[src/rtl/seq_det_pkg.sv]
// rtl/seq_det_pkg.sv - shared types and helpers for the serial pattern detector
// Contents:
//   state_t     - detector FSM states (IDLE: unconfigured, RUN: detecting)
//   len_width() - width needed to hold a pattern length 0..pat_w
//   DEF_CNT_W   - default match counter width
//   DEF_CNT_SAT - saturation value of a default-width match counter
package seq_det_pkg;

    typedef enum logic {
        IDLE = 1'b0,
        RUN  = 1'b1
    } state_t;

    function automatic int len_width(input int pat_w);
        return $clog2(pat_w + 1);
    endfunction

    localparam int                   DEF_CNT_W   = 8;
    localparam logic [DEF_CNT_W-1:0] DEF_CNT_SAT = {DEF_CNT_W{1'b1}};

endpackage

[src/rtl/seq_det_sat_counter.sv]
// rtl/seq_det_sat_counter.sv - saturating up-counter with synchronous clear
// Ports:
//   clk, reset - clock, asynchronous active-high reset
//   inc        - count up by one this cycle (held at all-ones)
//   clear      - return to zero this cycle (wins over inc)
//   cnt        - current count
module seq_det_sat_counter
    import seq_det_pkg::*;
#(
    parameter int W = DEF_CNT_W
) (
    input  logic         clk,
    input  logic         reset,
    input  logic         inc,
    input  logic         clear,
    output logic [W-1:0] cnt
);

    localparam logic [W-1:0] SAT = {W{1'b1}};

    logic [W-1:0] cnt_q;
    logic [W-1:0] cnt_d;

    always_comb begin
        cnt_d = cnt_q;
        if (clear) begin
            cnt_d = '0;
        end else if (inc && (cnt_q != SAT)) begin
            cnt_d = cnt_q + W'(1);
        end
    end

    always_ff @(posedge clk or posedge reset) begin
        if (reset) begin
            cnt_q <= '0;
        end else begin
            cnt_q <= cnt_d;
        end
    end

    assign cnt = cnt_q;

endmodule

[src/rtl/seq_pattern_detector.sv]
// rtl/seq_pattern_detector.sv - programmable serial bit-pattern detector
// Build option: SEQDET_OUT_REG_EN registers detect (one cycle after the final bit).
// Ports:
//   clk, reset  - clock, asynchronous active-high reset
//   cfg_load    - latch pat / pat_len / overlap_en this cycle
//   pat         - pattern, pat[pat_len-1] oldest bit, pat[0] newest
//   pat_len     - active pattern length, legal 1..PAT_W
//   overlap_en  - 1 = overlapping matches, 0 = non-overlapping
//   in_valid    - in_bit qualifier
//   in_bit      - serial data
//   detect      - match pulse (same cycle as the final bit by default)
//   match_cnt   - saturating count of matches
//   cfg_err     - one-cycle pulse after a cfg_load with an illegal pat_len
//   armed       - detector configured (RUN)
module seq_pattern_detector
    import seq_det_pkg::*;
#(
    parameter int PAT_W = 8,
    parameter int CNT_W = DEF_CNT_W,
    parameter int LEN_W = len_width(PAT_W)
) (
    input  logic             clk,
    input  logic             reset,
    input  logic             cfg_load,
    input  logic [PAT_W-1:0] pat,
    input  logic [LEN_W-1:0] pat_len,
    input  logic             overlap_en,
    input  logic             in_valid,
    input  logic             in_bit,
    output logic             detect,
    output logic [CNT_W-1:0] match_cnt,
    output logic             cfg_err,
    output logic             armed
);

    state_t           state_q, state_d;
    logic [PAT_W-1:0] pat_q, pat_d;
    logic [LEN_W-1:0] len_q, len_d;
    logic             ovl_q, ovl_d;
    logic [PAT_W-2:0] hist_q, hist_d;
    logic [LEN_W-1:0] fill_q, fill_d;
    logic             cfg_err_q, cfg_err_d;

    logic [PAT_W-1:0] hist_ext;
    logic [PAT_W-1:0] len_mask;
    logic             cfg_legal;
    logic             accept;
    logic             fill_ok;
    logic             pat_hit;
    logic             det_raw;

    // Window of the last PAT_W bits including the one arriving now.
    assign hist_ext = {hist_q, in_bit};

    always_comb begin
        len_mask = '0;
        for (int i = 0; i < PAT_W; i++) begin
            len_mask[i] = (i < int'(len_q));
        end
    end

    assign cfg_legal = (pat_len != '0) && (pat_len <= LEN_W'(PAT_W));
    assign accept    = in_valid && !cfg_load && (state_q == RUN);
    // fill >= len-1, written as fill+1 >= len so len never underflows.
    assign fill_ok   = (({1'b0, fill_q} + (LEN_W+1)'(1)) >= {1'b0, len_q});
    assign pat_hit   = (((hist_ext ^ pat_q) & len_mask) == '0);
    assign det_raw   = accept && fill_ok && pat_hit;

    always_comb begin
        state_d   = state_q;
        pat_d     = pat_q;
        len_d     = len_q;
        ovl_d     = ovl_q;
        hist_d    = hist_q;
        fill_d    = fill_q;
        cfg_err_d = 1'b0;
        if (cfg_load) begin
            // A load always takes priority; any same-cycle bit is dropped.
            if (cfg_legal) begin
                state_d = RUN;
                pat_d   = pat;
                len_d   = pat_len;
                ovl_d   = overlap_en;
                hist_d  = '0;
                fill_d  = '0;
            end else begin
                cfg_err_d = 1'b1;
            end
        end else if (accept) begin
            if (det_raw && !ovl_q) begin
                // Non-overlap: discard every bit of the matched window.
                hist_d = '0;
                fill_d = '0;
            end else begin
                hist_d = hist_ext[PAT_W-2:0];
                if (fill_q != LEN_W'(PAT_W)) begin
                    fill_d = fill_q + LEN_W'(1);
                end
            end
        end
    end

    always_ff @(posedge clk or posedge reset) begin
        if (reset) begin
            state_q   <= IDLE;
            pat_q     <= '0;
            len_q     <= '0;
            ovl_q     <= 1'b0;
            hist_q    <= '0;
            fill_q    <= '0;
            cfg_err_q <= 1'b0;
        end else begin
            state_q   <= state_d;
            pat_q     <= pat_d;
            len_q     <= len_d;
            ovl_q     <= ovl_d;
            hist_q    <= hist_d;
            fill_q    <= fill_d;
            cfg_err_q <= cfg_err_d;
        end
    end

`ifdef SEQDET_OUT_REG_EN
    logic detect_q;
    logic detect_d;

    assign detect_d = det_raw;

    always_ff @(posedge clk or posedge reset) begin
        if (reset) begin
            detect_q <= 1'b0;
        end else begin
            detect_q <= detect_d;
        end
    end

    assign detect = detect_q;
`else
    assign detect = det_raw;
`endif

    seq_det_sat_counter #(
        .W(CNT_W)
    ) u_match_cnt (
        .clk  (clk),
        .reset(reset),
        .inc  (det_raw),
        .clear(1'b0),
        .cnt  (match_cnt)
    );

    assign cfg_err = cfg_err_q;
    assign armed   = (state_q == RUN);

endmodule

[config.mk]
export PLATFORM = ihp-sg13g2
export DESIGN_NAME = seq_pattern_detector
export DESIGN_NICKNAME = d
export VERILOG_FILES = /design/src/rtl/seq_det_pkg.sv /design/src/rtl/seq_det_sat_counter.sv /design/src/rtl/seq_pattern_detector.sv
export SDC_FILE = /design/constraint.sdc
export NUM_CORES = 1
export LEC_CHECK = 0
export BUFFER_PORTS_ARGS = -buffer_cell sg13g2_buf_2
export CORE_MARGIN = 24
export CORE_UTILIZATION = 50
export DETAILED_ROUTE_END_ITERATION = 8
export PLACE_DENSITY = 0.76
export REMOVE_ABC_BUFFERS = 1
export SYNTH_ARGS = -nofsm -noshare
export SYNTH_HDL_FRONTEND = slang
export SYNTH_SLANG_ARGS = --single-unit
[constraint.sdc]
create_clock -name clk -period 1.48 [get_ports clk]
set_input_delay 0.074 -clock clk [delete_from_list [all_inputs] [get_ports clk]]
set_output_delay 0.074 -clock clk [all_outputs]
set_load 0.05 [all_outputs]
# == After elaboration in Yosys (flattened, before gate mapping) ==
# Index checks and enable logic that the tools add are counted.
# totals
register_bits,34
# op_classes
addsub,3
magnitude_cmp,10
n_eq_ne,3
n_mux,11
bitwise,2
n_reduce_logical,16
# ops
operator,n
$mux W7,4
$mux W4,5
$lt A3 B4 Y1 const A,4
$add A8 B1 Y8 const B,1
$and A8 B8 Y8,1
$logic_not A8 Y1,1
$lt A1 B4 Y1 const A,2
$lt A2 B4 Y1 const A,2
$ne A8 B8 Y1 const B,1
$xor A8 B8 Y8,1
$logic_and A1 B1 Y1,7
$add A4 B1 Y5 const B,1
$ge A5 B4 Y1,1
$add A4 B1 Y4 const B,1
$le A4 B4 Y1 const B,1
$ne A4 B4 Y1 const B,1
$reduce_and A2 Y1,2
$reduce_bool A4 Y1,1
$reduce_and A3 Y1,1
$reduce_bool A3 Y1,1
$logic_not A1 Y1,2
$mux W1,2
$ne A2 B1 Y1 const B,1
$reduce_bool A2 Y1,1

# == Logic depth before layout (Yosys ltp) ==
# Gate-level depths: netlist (run 1).
# logic_depth
word_depth,9
depth_mapped,9
ltp_nobuf,7

# == Hierarchy ==
# Synthesis (run 1) repeated with hierarchy kept, for this count alone.
# unflattened
cells_unflattened,182
area_unflattened_um2,3222.3
# modules_own_cells
module,instances,cells_each,area_each_um2
seq_pattern_detector,1,139,2500.2
seq_det_sat_counter,1,43,722.1

# == Least setup slack after synthesis (run 1) ==
# OpenSTA, ideal clock, no wires.
# synth_path
path_kind,reg-to-reg
startpoint,"register state_q, in the netlist armed"
endpoint,"register u_match_cnt.cnt_q[3], in the netlist u_match_cnt.cnt[3]"
setup_ns,0.130
t_arrival_ns,1.534
slack_ns,-0.184
stages_incl_launch_ff,8
period_less_slack_ns,1.664
path_cell_list,dfrbpq_1 > nand2_1 > nor2_1 > nand4_1 > a21o_1 > nor3_2 > nand4_1 > xnor2_1
# synth_via
elab_chain_len,4
# synth_lines
item,line,rtl
"start, declared",seq_pattern_detector.sv:36,"state_t state_q, state_d;"
"start signal, assigned",seq_pattern_detector.sv:113,state_q <= state_d;
$logic_and A1 B1 Y1,seq_pattern_detector.sv:63,assign accept = in_valid && !cfg_load && (state_q == RUN);
$logic_and A1 B1 Y1 (2 in series),seq_pattern_detector.sv:67,assign det_raw = accept && fill_ok && pat_hit;
named net detect,seq_pattern_detector.sv:30,"output logic detect,"
$logic_and A1 B1 Y1,seq_det_sat_counter.sv:28,end else if (inc && (cnt_q != SAT)) begin
"end signal, assigned",seq_det_sat_counter.sv:37,cnt_q <= cnt_d;
"end, declared",seq_det_sat_counter.sv:21,logic [W-1:0] cnt_q;
# The timed path passes the listed nets, and every way through them passes these cells.
# A chain may end at the register's enable or synchronous reset.

# == Final worst setup path (run 1) ==
# layout_path
startpoint,register fill_q[2]
endpoint,"register u_match_cnt.cnt_q[1], in the netlist u_match_cnt.cnt[1]"
# layout_via
elab_chain_len,5
# layout_lines
item,line,rtl
"start, declared",seq_pattern_detector.sv:41,"logic [LEN_W-1:0] fill_q, fill_d;"
"start signal, assigned",seq_pattern_detector.sv:118,fill_q <= fill_d;
$add A4 B1 Y5,seq_pattern_detector.sv:65,"assign fill_ok = (({1'b0, fill_q} + (LEN_W+1)'(1)) >= {1'b0, len_q});"
$ge A5 B4 Y1,seq_pattern_detector.sv:65,
$logic_and A1 B1 Y1 (2 in series),seq_pattern_detector.sv:67,
$logic_and A1 B1 Y1,seq_det_sat_counter.sv:28,
# Every way passes these cells.

==> results of run 1 <==
state kept, by name (all words and copies together), names as in the netlist:
name and flops:
armed 1, fill_q 4, len_q 4, hist_q 7, ovl_q 1, cfg_err 1, u_match_cnt.cnt 8, pat_q 8
per-stage QoR:
stage | power (mW) | setup TNS, ps | cell area, um2 | utilization
2_1_floorplan | 1.828 | -1270 | 3048 | -
3_3_place_gp | 1.958 | 0 | 3418 | 0.5744
3_5_place_dp | 1.983 | -38.69 | 3418 | 0.5744
4_1_cts | 2.462 | 0 | 3718 | 0.6247
5_1_grt | 2.602 | -1203 | 3834 | 0.6442
6_report | 2.490 | -32.47 | 3834 | 0.6442
worst max-delay path: cells and delay by family (launching register included):
| kind | cells | cell delay [ps] |
|---|---|---|
| AOI/OAI and AO/OA | 2 | 230 |
| xor gates and xnor gates | 1 | 120 |
| buffers and inverters | 3 | 300 |
| DFF | 1 | 230 |
| and+or+nand+nor | 4 | 490 |
cell usage in the layout, fill, tap and decap left out, types with 2 or more instances in the layout:
master | netlist | final
buf_2 | 1 | 30
or2_1 | 3 | 3
xnor2_1 | 11 | 11
nor3_2 | 1 | 2
buf_4 | 0 | 9
nand2_1 | 17 | 16
nor2_1 | 4 | 3
a221oi_1 | 2 | 2
nand4_1 | 6 | 6
nand2b_1 | 6 | 6
inv_1 | 16 | 22
buf_8 | 2 | 3
a21o_1 | 5 | 5
dfrbpq_1 | 34 | 31
buf_1 | 3 | 29
o21ai_1 | 11 | 11
a22oi_1 | 3 | 3
nor2b_1 | 4 | 3
nand3_1 | 9 | 9
dfrbpq_2 | 0 | 3
xor2_1 | 4 | 4
and2_1 | 5 | 5
nor3_1 | 6 | 5
mux2_1 | 13 | 13
a21oi_1 | 5 | 5
layout make-up:
| class | instances | share of cell area |
|---|---|---|
| clock buffers | 9 | 0.03407 |
| clock inverters | 6 | 0.008519 |
| inverters | 16 | 0.02272 |
| multi-input cells | 118 | 0.3426 |
| flip-flops and latches | 34 | 0.4359 |
| repair buffers | 63 | 0.1562 |
layer usage:
metal   track usage  share of wire  vias up
Metal5            0              0        -
Metal4     0.003508          0.050        0
Metal3      0.07588           0.38       55
Metal2       0.1453           0.57      685
Metal1            -              -      761
cells by family after synthesis:
logic type,count (synthesis),share of synthesized area
AND/OR/NAND/NOR,64,0.1828
flip-flops,34,0.5328
AO/OA/AOI/OAI,26,0.08644
buffers and inverters,22,0.05282
XOR/XNOR,15,0.06965
multiplexers,13,0.07545
repair_timing:
action / CTS / global route
setup buffers: 14 / 6
resized for setup: 7 / 12
endpoints found under the setup margin: 6 / 10
pin swaps: 3 / 9
worst min-delay path by stage:
stage,slack (ps),to,from
floorplan,160,cfg_err$_DFF_PP0_,cfg_load
global placement,260,len_q[3]$_DFFE_PP0P_,pat_len[3]
detailed placement,250,len_q[3]$_DFFE_PP0P_,pat_len[3]
CTS,20,len_q[3]$_DFFE_PP0P_,pat_len[3]
global route,30,pat_q[5]$_DFFE_PP0P_,pat[5]
finish,30,len_q[3]$_DFFE_PP0P_,pat_len[3]
report_power, final:
group | switching, mW | internal [mW] | total, mW
combinational | 0.270 | 0.228 | 0.499
clock | 0.223 | 0.235 | 0.458
sequential | 0.0961 | 1.44 | 1.53
total | 0.590 | 1.90 | 2.49
==> impl_metrics.tcl, run 1 <==
set metrics [dict create \
    cts_tree "built" \
    path_cells "nand3_1 > buf_1 > a22oi_1 > nand4_1 > a21o_1 > nor3_2 > buf_8 > buf_2 > nand3_1 > xnor2_1" \
    instances_no_fill 246 \
    grt_pass1_wl_um 9489 \
    violations "negative setup slack" \
    antenna_left 0 \
    vias 1501 \
    vias_per_cell 6.102 \
    irDropWorstVdd_uv 6474 \
    synth_top_area_frac 0.5328 \
    rr_startpoint "fill_q[2]$_DFFE_PP0P_" \
    hold-path-cell-count 3 \
    ys_types 26 \
    num_rows 20 \
    max-clock-path-buffers 2 \
    root_buffer "buf_4" \
    finalCriticalPeriod_ps 1501 \
    globalRouteTotalUtil 0.05395 \
    drv_fanout 0 \
    arrival_ps 1600 \
    routedWlPerCell_um 25.25 \
    worstPathMaxFanout 6 \
    die_y_um 127.1 \
    start_kind "flop" \
    place_ws_ps -22.96 \
    setup_viol 3 \
    cp-end-kind "flop" \
    fp.dieW_um 127.1 \
    regToRegSetupSlack_ps -20 \
    synth_common_cells "34 x dfrbpq_1, 17 x nand2_1, 16 x inv_1, 13 x mux2_1" \
    setup_slack_ps -21.20 \
    clk_latency_ps 220 \
    ctsHoldBuffers 0 \
    critical_path.startpoint "fill_q[2]$_DFFE_PP0P_" \
    synth_ff_type "dfrbpq_1" \
    numClockSinks 34 \
    routedLengthmetal2_um 3560 \
    worstPathRequired_ps 1580 \
    antenna_found_initial 0 \
    nets 260 \
    layout-drive-gt1-share 0.2073 \
    max-slew-margin-rel 0.8919 \
    post_synth_main_area_contributors "dfrbpq_1 53%, mux2_1 7.5%, xnor2_1 5.1%" \
    crit_end "u_match_cnt.cnt[1]$_DFFE_PP0P_" \
    cts_made_buffers 9 \
    fmax_mhz 666.1 \
    grt_max_degree 9 \
    crit_slowest_cell "dfrbpq_2" \
    skew_ps 7.573 \
    num-fill-cells 285 \
    ys_warn_count 1 \
    dr_wl_metal4_um 313 \
    drc_errors 0 \
    rr_worst_depth 10 \
    cellLeakagePower_nw 159.7 \
    ys_seq_elements 34 \
    htreeDepth 3 \
    clk_pin_slew_ps 40 \
    slowest_delay_ps 230 \
    multiInputGateArea_um2 1314 \
    hold_viol 0 \
    worst_hold_slack_ps 32.91 \
    grt_overflow_total 0 \
    dp_hpwl_um 4487 \
    grt_pass1_vias 1498 \
    drt_wl_total_um 6211 \
    fin_crit_sh 1.014 \
    gp_congestion 0.4776 \
    seq_area_um2 1671 \
    synthToLayoutAreaGrowth_pct 22.64 \
    hold_class "in2reg" \
    cp_common_cell "nand3_1" \
    maxCapViolations 0 \
    portBuffers 28 \
    dr_wl_metal3_um 2337 \
    ys_seq_area_frac 0.5328 \
    maxSlewViolCount 0 \
    worst_pin_slew_ps 271.1 \
    syn_area_per_cell_um2 17.97 \
    die_area_um2 16150 \
    syn_area_um2 3126 \
    fp.coreArea_um2 5951 \
    rsz0062_at_grt "true" \
    dpl.cell_count 212 \
    yosysMostFrequentCell "dfrbpq_1" \
    ios 29 \
    dr.pass1.iters 5 \
    antennaDiodeCount 0 \
    syn_inst 174 \
    power_density_nw_per_um2 649.5 \
    path_class "reg2reg" \
    start_util 0.5253 \
    n_tap_cell 0 \
    status "finished with violations" \
    yosysTopAreaCell "dfrbpq_1" \
    drtIter0Drc 103 \
    reg2reg_to "u_match_cnt.cnt[1]$_DFFE_PP0P_" \
]
(Power assumes the default switching activity.)
==> run 2: changes to the inputs <==
--- a/config.mk
+++ b/config.mk
@@ -9,5 +9,5 @@
 export CORE_MARGIN = 24
-export CORE_UTILIZATION = 50
+export CORE_UTILIZATION = 29
 export DETAILED_ROUTE_END_ITERATION = 8
-export PLACE_DENSITY = 0.76
+export PLACE_DENSITY = 0.5
 export REMOVE_ABC_BUFFERS = 1
==> constraint.sdc (replaced) <==
create_clock -name clk -period 1.48 [get_ports clk]
set_input_delay 0.148 -clock clk [delete_from_list [all_inputs] [get_ports clk]]
set_output_delay 0.148 -clock clk [all_outputs]
set_load 0.05 [all_outputs]
==> run 2 against run 1 <==
The flow now finishes without violations. Sequential power is essentially flat. Combinational power decreased by 7.6%. Global-route usage is 1.8 points lower. Via count down 13%. Worst setup slack improved by 79 ps. Maximum frequency grew 5.6%. Cell area down 1.8%. Flip-flop and latch count is the same. Highest routed layer unchanged.
==> impl_metrics.tcl, run 2 (synthesis gave the netlist of run 1 again) <==
set metrics [dict create \
    status "completed" \
    num_rows 26 \
    clk_latency_ps 230 \
    worst_hold_slack_ps 99.12 \
    hold-path-cell-count 3 \
    antennaDiodeCount 0 \
    instances_no_fill 236 \
    power_density_nw_per_um2 652.3 \
    antenna_left 0 \
    gr-usage-metal3 0.05623 \
    setup_viol 0 \
    fin_util 0.3693 \
    dr.pass1.iters 4 \
    path_class "reg2reg" \
    grt_overflow_total 0 \
    fp.dieW_um 151.8 \
    rr_worst_depth 11 \
    maxSlewViolCount 0 \
    cts_made_buffers 9 \
    nets 250 \
    irDropWorstVdd_uv 6463 \
    layout-drive-gt1-share 0.2331 \
    ios 29 \
    max-clock-path-buffers 2 \
    p_int_mw 1.890 \
    grt_pass1_vias 1440 \
    die_area_um2 23050 \
    arrival_ps 1530 \
    hold_class "in2reg" \
    maxCapViolations 0 \
    use_metal2 0.09170 \
    critical_path.startpoint "len_q[3]$_DFFE_PP0P_" \
    skew_ps 6.228 \
    top_usage_layer "Metal2" \
    clk_pin_slew_ps 40 \
    hold_viol 0 \
    die_y_um 151.8 \
    n_tap_cell 0 \
    cts_tree "built" \
    max-slew-margin-rel 0.9087 \
    worstPathRequired_ps 1590 \
    worstPathMaxFanout 6 \
    start_kind "flop" \
    root_buffer "buf_4" \
    sequentialPowerShare 0.627 \
    grt_util_metal4 0 \
    num-fill-cells 666 \
    drtIter0Drc 62 \
    synthToLayoutAreaGrowth_pct 20.37 \
    routedWlPerCell_um 24.32 \
    portBuffers 28 \
    rr_startpoint "len_q[3]$_DFFE_PP0P_" \
    layout.cells.most_common_list "32 x buf_2, 29 x dfrbpq_1, 22 x inv_1" \
    dpl.cell_count 216 \
    clkPwrFrac 0.186 \
    drv_fanout 0 \
    min_from "pat_len[3]" \
    rsz0062_at_grt "true" \
    final_common_cell "buf_2" \
    fin_crit_sh 0.9608 \
    power_switching_mw 0.5639 \
    worst_pin_slew_ps 228.9 \
    dr_wl_metal4_um 2 \
    gp_congestion 0.4737 \
    switching_share 0.2297 \
    finalCriticalPeriod_ps 1422 \
    cellLeakagePower_nw 417.7 \
    grt_max_degree 9 \
    globalRouteTotalUtil 0.03598 \
    antenna_found_initial 0 \
    htreeDepth 3 \
    dr_wl_metal3_um 2407 \
    drt_wl_total_um 5740 \
    dp_hpwl_um 4444 \
    grt_pass1_wl_um 9136 \
    drc_errors 0 \
    vias_per_cell 5.517 \
    fmax_mhz 703.2 \
    start_util 0.3068 \
    fp.coreArea_um2 10190 \
    vias 1302 \
    routedLengthmetal2_um 3330 \
    numClockSinks 34 \
    comb_power_share 0.188 \
    ctsHoldBuffers 0 \
    cp-end-kind "flop" \
]
## run 2: cell count changes in the layout (fill, tap and decap cells not counted), sizes merged
cell	delta
buf	-10
## run 2: cell type report
cell class / instances / area, um2 / area share
sequential: 34 / 1675 / 0.4450
multi-input combinational: 118 / 1317 / 0.3500
timing repair buffer: 53 / 520.7 / 0.1384
clock buffer: 9 / 130.6 / 0.03472
inverter: 16 / 87.09 / 0.02314
clock inverter: 6 / 32.66 / 0.008679
## run 2: metrics by stage
stage                     TNS, ps  area (um2)  power (mW)  setup slack [ps]
after detailed placement        0        3460       1.980             35.11
after global routing       -62.22        3763       2.586            -31.90
after global placement          0        3460       1.981             36.81
after floorplan             -1270        3048       1.828            -183.9
after CTS                       0        3680       2.460             3.382
final                           0        3763       2.455             57.98
## run 2: repair_timing
item / in CTS / in global routing
pin swaps: 2 / 4
endpoints found under the setup margin: 1 / 3
setup buffers: 2 / 3
resized for setup: 8 / 11
## run 2: per-layer routing
| layer | up-vias | share of wire |
|---|---|---|
| Metal1 | 740 | - |
| Metal4 | 0 | 0.00035 |
| Metal5 | - | 0 |
| Metal2 | 560 | 0.58 |
| Metal3 | 2 | 0.42 |
## run 2: worst max-delay path, cell delays in order, from the launching register on
cell      delay, ps
dfrbpq_2        200
buf_8            80
nor2b_2          80
a22oi_1          80
nand4_1         120
a21o_1          150
nor3_2          140
buf_8           120
buf_1            80
buf_2            90
nand2_2          40
mux2_1          130
## run 2: path summary, 6_finish.rpt
kind	slack [ps]	to
setup / recovery	60	u_match_cnt.cnt[6]$_DFFE_PP0P_
hold / removal	100	len_q[3]$_DFFE_PP0P_
setup reg to reg	60	u_match_cnt.cnt[6]$_DFFE_PP0P_
hold reg to reg	300	u_match_cnt.cnt[1]$_DFFE_PP0P_
max in group asynchronous	860	pat_q[4]$_DFFE_PP0P_
min in group asynchronous	200	ovl_q$_DFFE_PP0P_
## run 2: power by group through the flow
stage	registers, mW	logic, mW	clock network (mW)
after CTS	1.53	0.453	0.474
after detailed placement	1.54	0.436	0
final	1.54	0.461	0.456
after floorplan	1.58	0.244	0
after global placement	1.54	0.438	0
after global routing	1.56	0.512	0.518
==> run 3: changes to the inputs <==
RECOVER_POWER = 25   (was not set)
SKIP_CTS_REPAIR_TIMING = 1   (was not set)
clock period = 1.6 ns   (was 1.48 ns; I/O delays follow)
==> run 3 against run 2 <==
Sequential share of layout area up 1.0 points. Worst hold slack better by 19 ps. Non-clock buffer count down 3. Combinational power down 9.3%. Cell area down 2.3%. Die area unchanged. Critical path type is now reg2out.
==> impl_metrics.tcl, run 3 (synthesis gave the netlist of run 1 again) <==
set metrics [dict create \
    start_kind "flop" \
    clk_pin_slew_ps 40 \
    root_buffer "buf_4" \
    drtIter0Drc 78 \
    worstPathMaxFanout 7 \
    dr_wl_metal4_um 46 \
    nets 247 \
    antenna_found_initial 0 \
    vias_per_cell 5.498 \
    seq_area_um2 1673 \
    fp.coreArea_um2 10190 \
    fp.dieW_um 151.8 \
    numClockSinks 34 \
    num-fill-cells 666 \
    top_layer_used "Metal4" \
    finalPower_mw 2.275 \
    clk_latency_ps 220 \
    worst_hold_slack_ps 118.1 \
    num_rows 26 \
    rr_worst_depth 10 \
    drt_wl_total_um 5688 \
    dr_wl_metal3_um 2357 \
    drc_errors 0 \
    skew_ps 3.676 \
    instances_no_fill 233 \
    switching_share 0.2346 \
    synthToLayoutAreaGrowth_pct 17.59 \
    worst_pin_slew_ps 242.7 \
    arrival_ps 1300 \
    maxCapViolations 0 \
    grt_overflow_total 0 \
    status "completed" \
    portBuffers 28 \
    cellLeakagePower_nw 420.9 \
    maxSlewViolCount 0 \
    clkPwrFrac 0.191 \
    gp_congestion 0.4732 \
    path_class "reg2out" \
    n_tap_cell 0 \
    grt_max_degree 9 \
    grt_pass1_vias 1399 \
    vias 1281 \
    hold-path-cell-count 3 \
    finalCriticalPeriod_ps 1456 \
    die_area_um2 23050 \
    sequentialPowerShare 0.625 \
    hold_viol 0 \
    htreeDepth 3 \
    max-slew-margin-rel 0.9032 \
    start_util 0.3068 \
    p_int_mw 1.741 \
    cp-end-kind "output pin" \
    ios 29 \
    dp_hpwl_um 4328 \
    cts_made_buffers 9 \
    max-clock-path-buffers 2 \
    rsz0062_at_grt "false" \
    worstPathRequired_ps 1440 \
    layout.cells.most_common_list "30 x dfrbpq_1, 30 x buf_2, 22 x inv_1" \
    drv_fanout 0 \
    dpl.cell_count 212 \
    layout-drive-gt1-share 0.2017 \
    power_switching_mw 0.5336 \
    power_density_nw_per_um2 618.9 \
    fmax_mhz 686.9 \
    multiInputGateArea_um2 1303 \
    routedLengthmetal2_um 3285 \
    fin_crit_sh 0.9099 \
    cts_tree "built" \
    setup_viol 0 \
    hold_class "in2reg" \
    antenna_left 0 \
    fin_util 0.3608 \
    grt_pass1_wl_um 9043 \
    routedWlPerCell_um 24.41 \
    antennaDiodeCount 0 \
    globalRouteTotalUtil 0.03569 \
    die_y_um 151.8 \
    dr.pass1.iters 4 \
    comb_power_share 0.184 \
    irDropWorstVdd_uv 3790 \
]
run 3: changes by cell type in the layout (fill, tap and decap cells not counted):
cell      previous run  this run
buf_16               1         0
buf_2               32        30
nor2b_1              3         4
nor2b_2              1         0
nand2_2              1         0
buf_4               10         9
nor3_1               4         5
nand2_1             16        17
nor3_2               3         2
dfrbpq_2             5         4
buf_1               17        18
dfrbpq_1            29        30
run 3: final cells by class:
cell class / instances / share of cell area
clock buffer: 9 / 0.03554
clock inverter: 6 / 0.008885
inverter: 16 / 0.02369
multi-input combinational: 118 / 0.3544
sequential: 34 / 0.4551
timing repair buffer: 50 / 0.1224
run 3: power by group through the flow:
stage	Combinational (mW)	Clock, mW	Sequential (mW)
6_report	0.418	0.435	1.42
2_1_floorplan	0.226	0	1.47
4_1_cts	0.398	0.451	1.42
3_5_place_dp	0.395	0	1.43
5_1_grt	0.463	0.491	1.44
3_3_place_gp	0.395	0	1.43
run 3: path summary, 6_finish.rpt:
kind,startpoint,end,slack (ps)
worst max-delay path,fill_q[1]$_DFFE_PP0P_,detect,140
worst min-delay path,pat_len[3],len_q[3]$_DFFE_PP0P_,120
worst max register to register,fill_q[1]$_DFFE_PP0P_,u_match_cnt.cnt[5]$_DFFE_PP0P_,200
worst min register to register,u_match_cnt.cnt[3]$_DFFE_PP0P_,u_match_cnt.cnt[3]$_DFFE_PP0P_,290
max in group asynchronous,reset,u_match_cnt.cnt[2]$_DFFE_PP0P_,870
min in group asynchronous,reset,pat_q[5]$_DFFE_PP0P_,250
run 3: metal layers:
layer | global-route usage | up-vias
Metal1 | - | 730
Metal2 | 0.08977 | 545
Metal3 | 0.05444 | 6
Metal4 | 0.002902 | 0
Metal5 | 0 | -
run 3: critical path: stages (launching register included):
cell,delay [ps]
dfrbpq_1,210
buf_2,110
nor2b_1,90
a22oi_1,70
or2_1,110
a21o_1,130
nor3_2,140
buf_8,120
buf_8,80
run 3: metrics by stage:
step	setup WS [ps]	setup TNS, ps	area [um2]
global placement	147.6	0	3422
finish	144.2	0	3676
floorplan	-63.85	-274.5	3048
detailed placement	126.9	0	3422
CTS	-107.0	-107.0	3585
global route	19.20	0	3676
